<file path="config.mk">
export PLATFORM = ihp-sg13g2
export DESIGN_NAME = seq_divider32
export DESIGN_NICKNAME = d
export VERILOG_FILES = /design/src/rtl/seq_divider32.sv
export SDC_FILE = /design/constraint.sdc
export NUM_CORES = 1
export LEC_CHECK = 0
export BUFFER_PORTS_ARGS = -buffer_cell sg13g2_buf_2
export CORE_ASPECT_RATIO = 0.8
export CORE_UTILIZATION = 25
export CTS_BUF_LIST = sg13g2_buf_4 sg13g2_buf_8
export DETAILED_ROUTE_END_ITERATION = 12
export GPL_TIMING_DRIVEN = 1
export HOLD_SLACK_MARGIN = 0.12
export MAX_ROUTING_LAYER = Metal4
export PLACE_DENSITY = 0.53
export SLEW_MARGIN = 5
export SYNTH_ARGS = -nofsm -noshare
export SYNTH_HDL_FRONTEND = slang
export SYNTH_SLANG_ARGS = --single-unit
</file>
<file path="constraint.sdc">
create_clock -name clk -period 4.3 [get_ports clk]
set_clock_uncertainty 0.2 [all_clocks]
set_input_delay 0.86 -clock clk [delete_from_list [all_inputs] [get_ports clk]]
set_output_delay 0.86 -clock clk [all_outputs]
set_load 0.005 [all_outputs]
</file>
<file path="src/rtl/seq_divider32.sv">
// seq_divider32: multicycle restoring divider, one quotient bit per clock,
// MSB first, with a start/busy/done handshake.
// Optional macro SIGNED_DIV_EN: two's-complement operands with an extra
// sign-fix cycle before DONE. If it is undefined the divider is purely unsigned.
// Quotient/remainder/div_by_zero are loaded only on entry to DONE. They stay
// steady between done pulses for the downstream zero-detect.
module seq_divider32 #(
  parameter int WIDTH = 32
) (
  input  logic             clk,
  input  logic             rst,
  input  logic             start_i,
  input  logic [WIDTH-1:0] dividend_i,
  input  logic [WIDTH-1:0] divisor_i,
  output logic             busy_o,
  output logic             done_o,
  output logic [WIDTH-1:0] quotient_o,
  output logic [WIDTH-1:0] remainder_o,
  output logic             div_by_zero_o
);
  localparam int CW = (WIDTH > 1) ? $clog2(WIDTH) : 1;

  typedef enum logic [1:0] {S_IDLE, S_RUN, S_SFIX, S_DONE} state_t;

  state_t           state_q, state_d;
  logic [CW-1:0]    cnt_q, cnt_d;     // restoring step index
  logic [WIDTH-1:0] dq_q, dq_d;       // dividend bits shift out, quotient bits shift in
  logic [WIDTH-1:0] dvs_q, dvs_d;     // latched divisor (magnitude when signed)
  logic [WIDTH:0]   rem_q, rem_d;     // partial remainder, one guard bit
  logic [WIDTH-1:0] quo_q, quo_d;
  logic [WIDTH-1:0] res_q, res_d;
  logic             dbz_q, dbz_d;
`ifdef SIGNED_DIV_EN
  logic             negq_q, negq_d;   // quotient must be negated
  logic             negr_q, negr_d;   // remainder must be negated (dividend sign)
`endif

  // Restoring step datapath
  logic [WIDTH:0]   shifted, diff, rem_step;
  logic [WIDTH-1:0] dq_step;
  logic             fits;

  always_comb begin
    shifted  = {rem_q[WIDTH-1:0], dq_q[WIDTH-1]};
    diff     = shifted - {1'b0, dvs_q};
    fits     = ~diff[WIDTH];
    rem_step = fits ? diff : shifted;
    dq_step  = {dq_q[WIDTH-2:0], fits};
  end

  // Next-state, datapath update and handshake outputs
  always_comb begin
    state_d = state_q;
    cnt_d   = cnt_q;
    dq_d    = dq_q;
    dvs_d   = dvs_q;
    rem_d   = rem_q;
    quo_d   = quo_q;
    res_d   = res_q;
    dbz_d   = dbz_q;
`ifdef SIGNED_DIV_EN
    negq_d  = negq_q;
    negr_d  = negr_q;
`endif
    busy_o  = 1'b0;
    done_o  = 1'b0;

    unique case (state_q)
      S_IDLE, S_DONE: begin
        done_o  = (state_q == S_DONE);
        state_d = S_IDLE;
        if (start_i) begin
          cnt_d = '0;
          rem_d = '0;
`ifdef SIGNED_DIV_EN
          dq_d   = dividend_i[WIDTH-1] ? (~dividend_i + 1'b1) : dividend_i;
          dvs_d  = divisor_i[WIDTH-1]  ? (~divisor_i + 1'b1)  : divisor_i;
          negq_d = dividend_i[WIDTH-1] ^ divisor_i[WIDTH-1];
          negr_d = dividend_i[WIDTH-1];
`else
          dq_d  = dividend_i;
          dvs_d = divisor_i;
`endif
          if (divisor_i == '0) begin
            // No iterations: results are defined directly
            state_d = S_DONE;
            quo_d   = '1;
            res_d   = dividend_i;
            dbz_d   = 1'b1;
          end else begin
            state_d = S_RUN;
          end
        end
      end
      S_RUN: begin
        busy_o = 1'b1;
        rem_d  = rem_step;
        dq_d   = dq_step;
        cnt_d  = cnt_q + 1'b1;
        if (cnt_q == CW'(WIDTH-1)) begin
`ifdef SIGNED_DIV_EN
          state_d = S_SFIX;
`else
          state_d = S_DONE;
          quo_d   = dq_step;
          res_d   = rem_step[WIDTH-1:0];
          dbz_d   = 1'b0;
`endif
        end
      end
      S_SFIX: begin
        // Reapply signs: quotient truncates toward zero, remainder follows dividend
        busy_o  = 1'b1;
        state_d = S_DONE;
        dbz_d   = 1'b0;
`ifdef SIGNED_DIV_EN
        quo_d   = negq_q ? (~dq_q + 1'b1) : dq_q;
        res_d   = negr_q ? (~rem_q[WIDTH-1:0] + 1'b1) : rem_q[WIDTH-1:0];
`else
        quo_d   = dq_q;
        res_d   = rem_q[WIDTH-1:0];
`endif
      end
      default: state_d = S_IDLE;
    endcase
  end

  // State register
  always_ff @(posedge clk or posedge rst) begin
    if (rst) state_q <= S_IDLE;
    else     state_q <= state_d;
  end

  // Datapath and result registers; reset aborts any division in flight
  always_ff @(posedge clk or posedge rst) begin
    if (rst) begin
      cnt_q  <= '0;
      dq_q   <= '0;
      dvs_q  <= '0;
      rem_q  <= '0;
      quo_q  <= '0;
      res_q  <= '0;
      dbz_q  <= 1'b0;
`ifdef SIGNED_DIV_EN
      negq_q <= 1'b0;
      negr_q <= 1'b0;
`endif
    end else begin
      cnt_q  <= cnt_d;
      dq_q   <= dq_d;
      dvs_q  <= dvs_d;
      rem_q  <= rem_d;
      quo_q  <= quo_d;
      res_q  <= res_d;
      dbz_q  <= dbz_d;
`ifdef SIGNED_DIV_EN
      negq_q <= negq_d;
      negr_q <= negr_d;
`endif
    end
  end

  assign quotient_o    = quo_q;
  assign remainder_o   = res_q;
  assign div_by_zero_o = dbz_q;

endmodule

</file>
==> summary.txt <==
Status
  – Outcome: finished with violations
  – Failing checks: max-fanout violations

Timing
  – Final setup vio count: 0
  – Max Freq: 0.315 GHz
  – Final min period: 3170 ps
  – Least-Margin Pin Slew: 392 ps
  – RSZ-0062 raised after global routing: false
  – Final setup TNS: 0 ps
  – Fin. Hold Viols: 0
  – Final period utilization: 0.737
  – Max Slew Vio Count: 0
  – Relative slew slack: 0.844
  – Max-fanout violation count: 1

Placed design
  – I/O Buffers: 133
  – Placer Congestion: 0.644
  – Dpl cell area: 0.0196 mm2
  – Placed wire-length estimate: 38400 um

CTS
  – CTS Hold Buffers Added: 57
  – CTS Sinks: 168
  – Longest Clk Path Bufs: 3
  – Root buffer cell: buf_8
  – Post-cts resize count: 0
  – CTS tree: built
  – Clock buffer count from CTS: 49
  – CTS clk-pin slew, worst paths: 30 ps
  – Number of H-tree levels: 5
  – Clock latency on the worst-skew pair: 310 ps
  – Post-CTS Setup Bufs: 0

Global route
  – Vias in the first global route: 9604
  – Initial antenna violation count: 0
  – GRT overflow: 0
  – Pin count of the biggest net entering global routing: 17
  – Global-route wire length before repair: 71300 um
  – Global Route Usage Sum: 0.0912

Setup path
  – Crit path largest cell delay: 260 ps
  – Crit. End Element: flip-flop
  – Bufs and invs on worst path: 3
  – Worst Path Required: 4290 ps
  – CP delay by family, top: compound AO/OA/AOI/OAI gates
  – Worst-path fanout max: 8
  – Worst reg2reg startpoint: dq_q[31]
  – Critical path depth: 15
  – Worst path cell trace: nand2b_2 > a221oi_1 > nor3_1 > nor4_2 > buf_1 > a21o_1 > a221oi_1 > o21ai_1 > a21oi_1 > buf_1 > buf_1 > nor3_1 > xnor2_1 > o21ai_1 > mux2_1
  – Register-to-Register Path Depth: 15
  – RR Endpoint: remainder_o[9]
  – Worst setup SP type: flip-flop
  – Max stage delay cell, worst path: dfrbpq_1
  – Crit path kind: reg2reg
  – Arr. time, crit path: 3160 ps
  – Most frequent CP cell: buf_1
  – Flop-to-flop setup slack: 1130 ps

Synth
  – Most numerous cell in the Yosys netlist: o21ai_1
  – Main area contributors after synthesis: dfrbpq_1, o21ai_1, nand2_1
  – Synth top cells by count: o21ai_1, dfrbpq_1, nand2_1, buf_1, nand2b_1
  – Area leader, netlist: dfrbpq_1
  – Post-synth cell types: 35
  – Count of state elements after synthesis: 168
  – Area share of the leading cell type in the synthesized netlist: 0.448
  – Post-synth top flop: dfrbpq_1
  – Syn_area_per_cell: 15.2 um2
  – Post-Syn Instances: 1213
  – Syn. warnings: 1
  – Seq/Total Area, Yosys: 0.448
  – Syn_nets: 1280
  – Synthesized cell area: 0.0184 mm2

Die
  – Die H: 278 um
  – Std cell rows: 63
  – Tapcell count: 0
  – Die X: 338 um
  – Die ar.: 0.0939 mm2
  – Ports: 134
  – Core area: 0.0721 mm2
  – Starting Density: 0.255

Finish
  – Util after Layout: 0.301
  – Multi-input logic area: 0.00905 mm2
  – Share of layout cells above drive strength 1: 0.134
  – FILL cells: 4870
  – Final nets: 1523
  – Ant. Diodes: 0
  – Register area: 0.00823 mm2
  – Final Cell Area: 0.0217 mm2
  – Area grow syn2layout: 18.0%

Detailed routing
  – Post-route ant nets: 0
  – Routed wire per std cell: 32.6 um
  – TritonRoute pass-1 iters: 4
  – Vias: 9234
  – DRC: 0
  – Routed WL: 47700 um
  – Vias/cell: 6.32
  – DRT iter0 DRCs: 551

Min path
  – Hold endpoint: remainder_o[26]
  – Worst min path class: reg2reg
  – Worst hold stages: 1
  – Min-delay src: remainder_o[26]

Power
  – Max VDD drop: 9.34 mV
  – Leak: 3.26 uW
  – Pwr/cell area: 417 mW/mm2

Run
  – Max_cap viols: 0
## cell families after synthesis
family | after synthesis | synth area share
muxes | 58 | 0.0573
buffers and inverters | 155 | 0.0599
AOI/OAI and AO/OA | 317 | 0.170
and+or+nand+nor | 460 | 0.222
DFF | 168 | 0.448
xor gates and xnor gates | 55 | 0.0434
## registers in the layout (all words and copies together), names as in the netlist
register       cells
dq_q              32
rem_q             32
quotient_o        32
remainder_o       32
state_q            2
div_by_zero_o      1
cnt_q              5
dvs_q             32
## cell type report
type	instances	area share
Sequential cell	168	0.379
Clock inverter	8	0.00201
Multi-Input combinational cell	890	0.417
Inverter	41	0.0103
Timing Repair Buffer	306	0.138
Clock buffer	49	0.0533
## cells in the final DEF, fill, tap and decap left out, drive strengths merged, types with 34 or more instances in the layout
master	Yosys	final
buf	114	298
o21ai	185	185
dfrbpq	168	168
nand2	147	147
nand2b	67	67
a21oi	66	66
mux2	58	58
dlygate4sd3	0	57
inv	41	49
and2	47	47
xnor2	41	41
nor2	39	39
nor3	34	34
## routing by layer
layer	vias to the layer above	part of all wire	track usage	wire length, um
Metal4	0	0.014	0	676
Metal2	4323	0.53	0.158	25400
Metal5	-	0	-	0
Metal3	113	0.45	0.110	21700
Metal1	4798	-	-	-
## per-stage QoR
step                      worst slack, ps  cells  power (uW)  hold slack (ps)
after floorplan                       176   1213        6340             68.5
after global placement                977   1348        7430             74.6
after detailed placement              924   1348        7470             75.0
after CTS                            1140   1462        9080              120
after global routing                  874   1462        9660              129
final                                1130   1462        9040              118
## worst max path at each step
stage                       to     startpoint
6_report        remainder_o[9]       dq_q[31]
5_1_grt         remainder_o[7]       dq_q[31]
4_1_cts        remainder_o[10]       dq_q[31]
3_5_place_dp    quotient_o[24]  divisor_i[21]
3_3_place_gp    quotient_o[25]  divisor_i[21]
2_1_floorplan         cnt_q[0]            rst
## power by group
| group | internal [uW] | switching, uW | total [uW] |
|---|---|---|---|
| clock network | 840 | 496 | 1340 |
| registers | 3210 | 498 | 3700 |
| logic | 1880 | 2110 | 3990 |
| total | 5930 | 3110 | 9040 |
(Power assumes the default switching activity.)
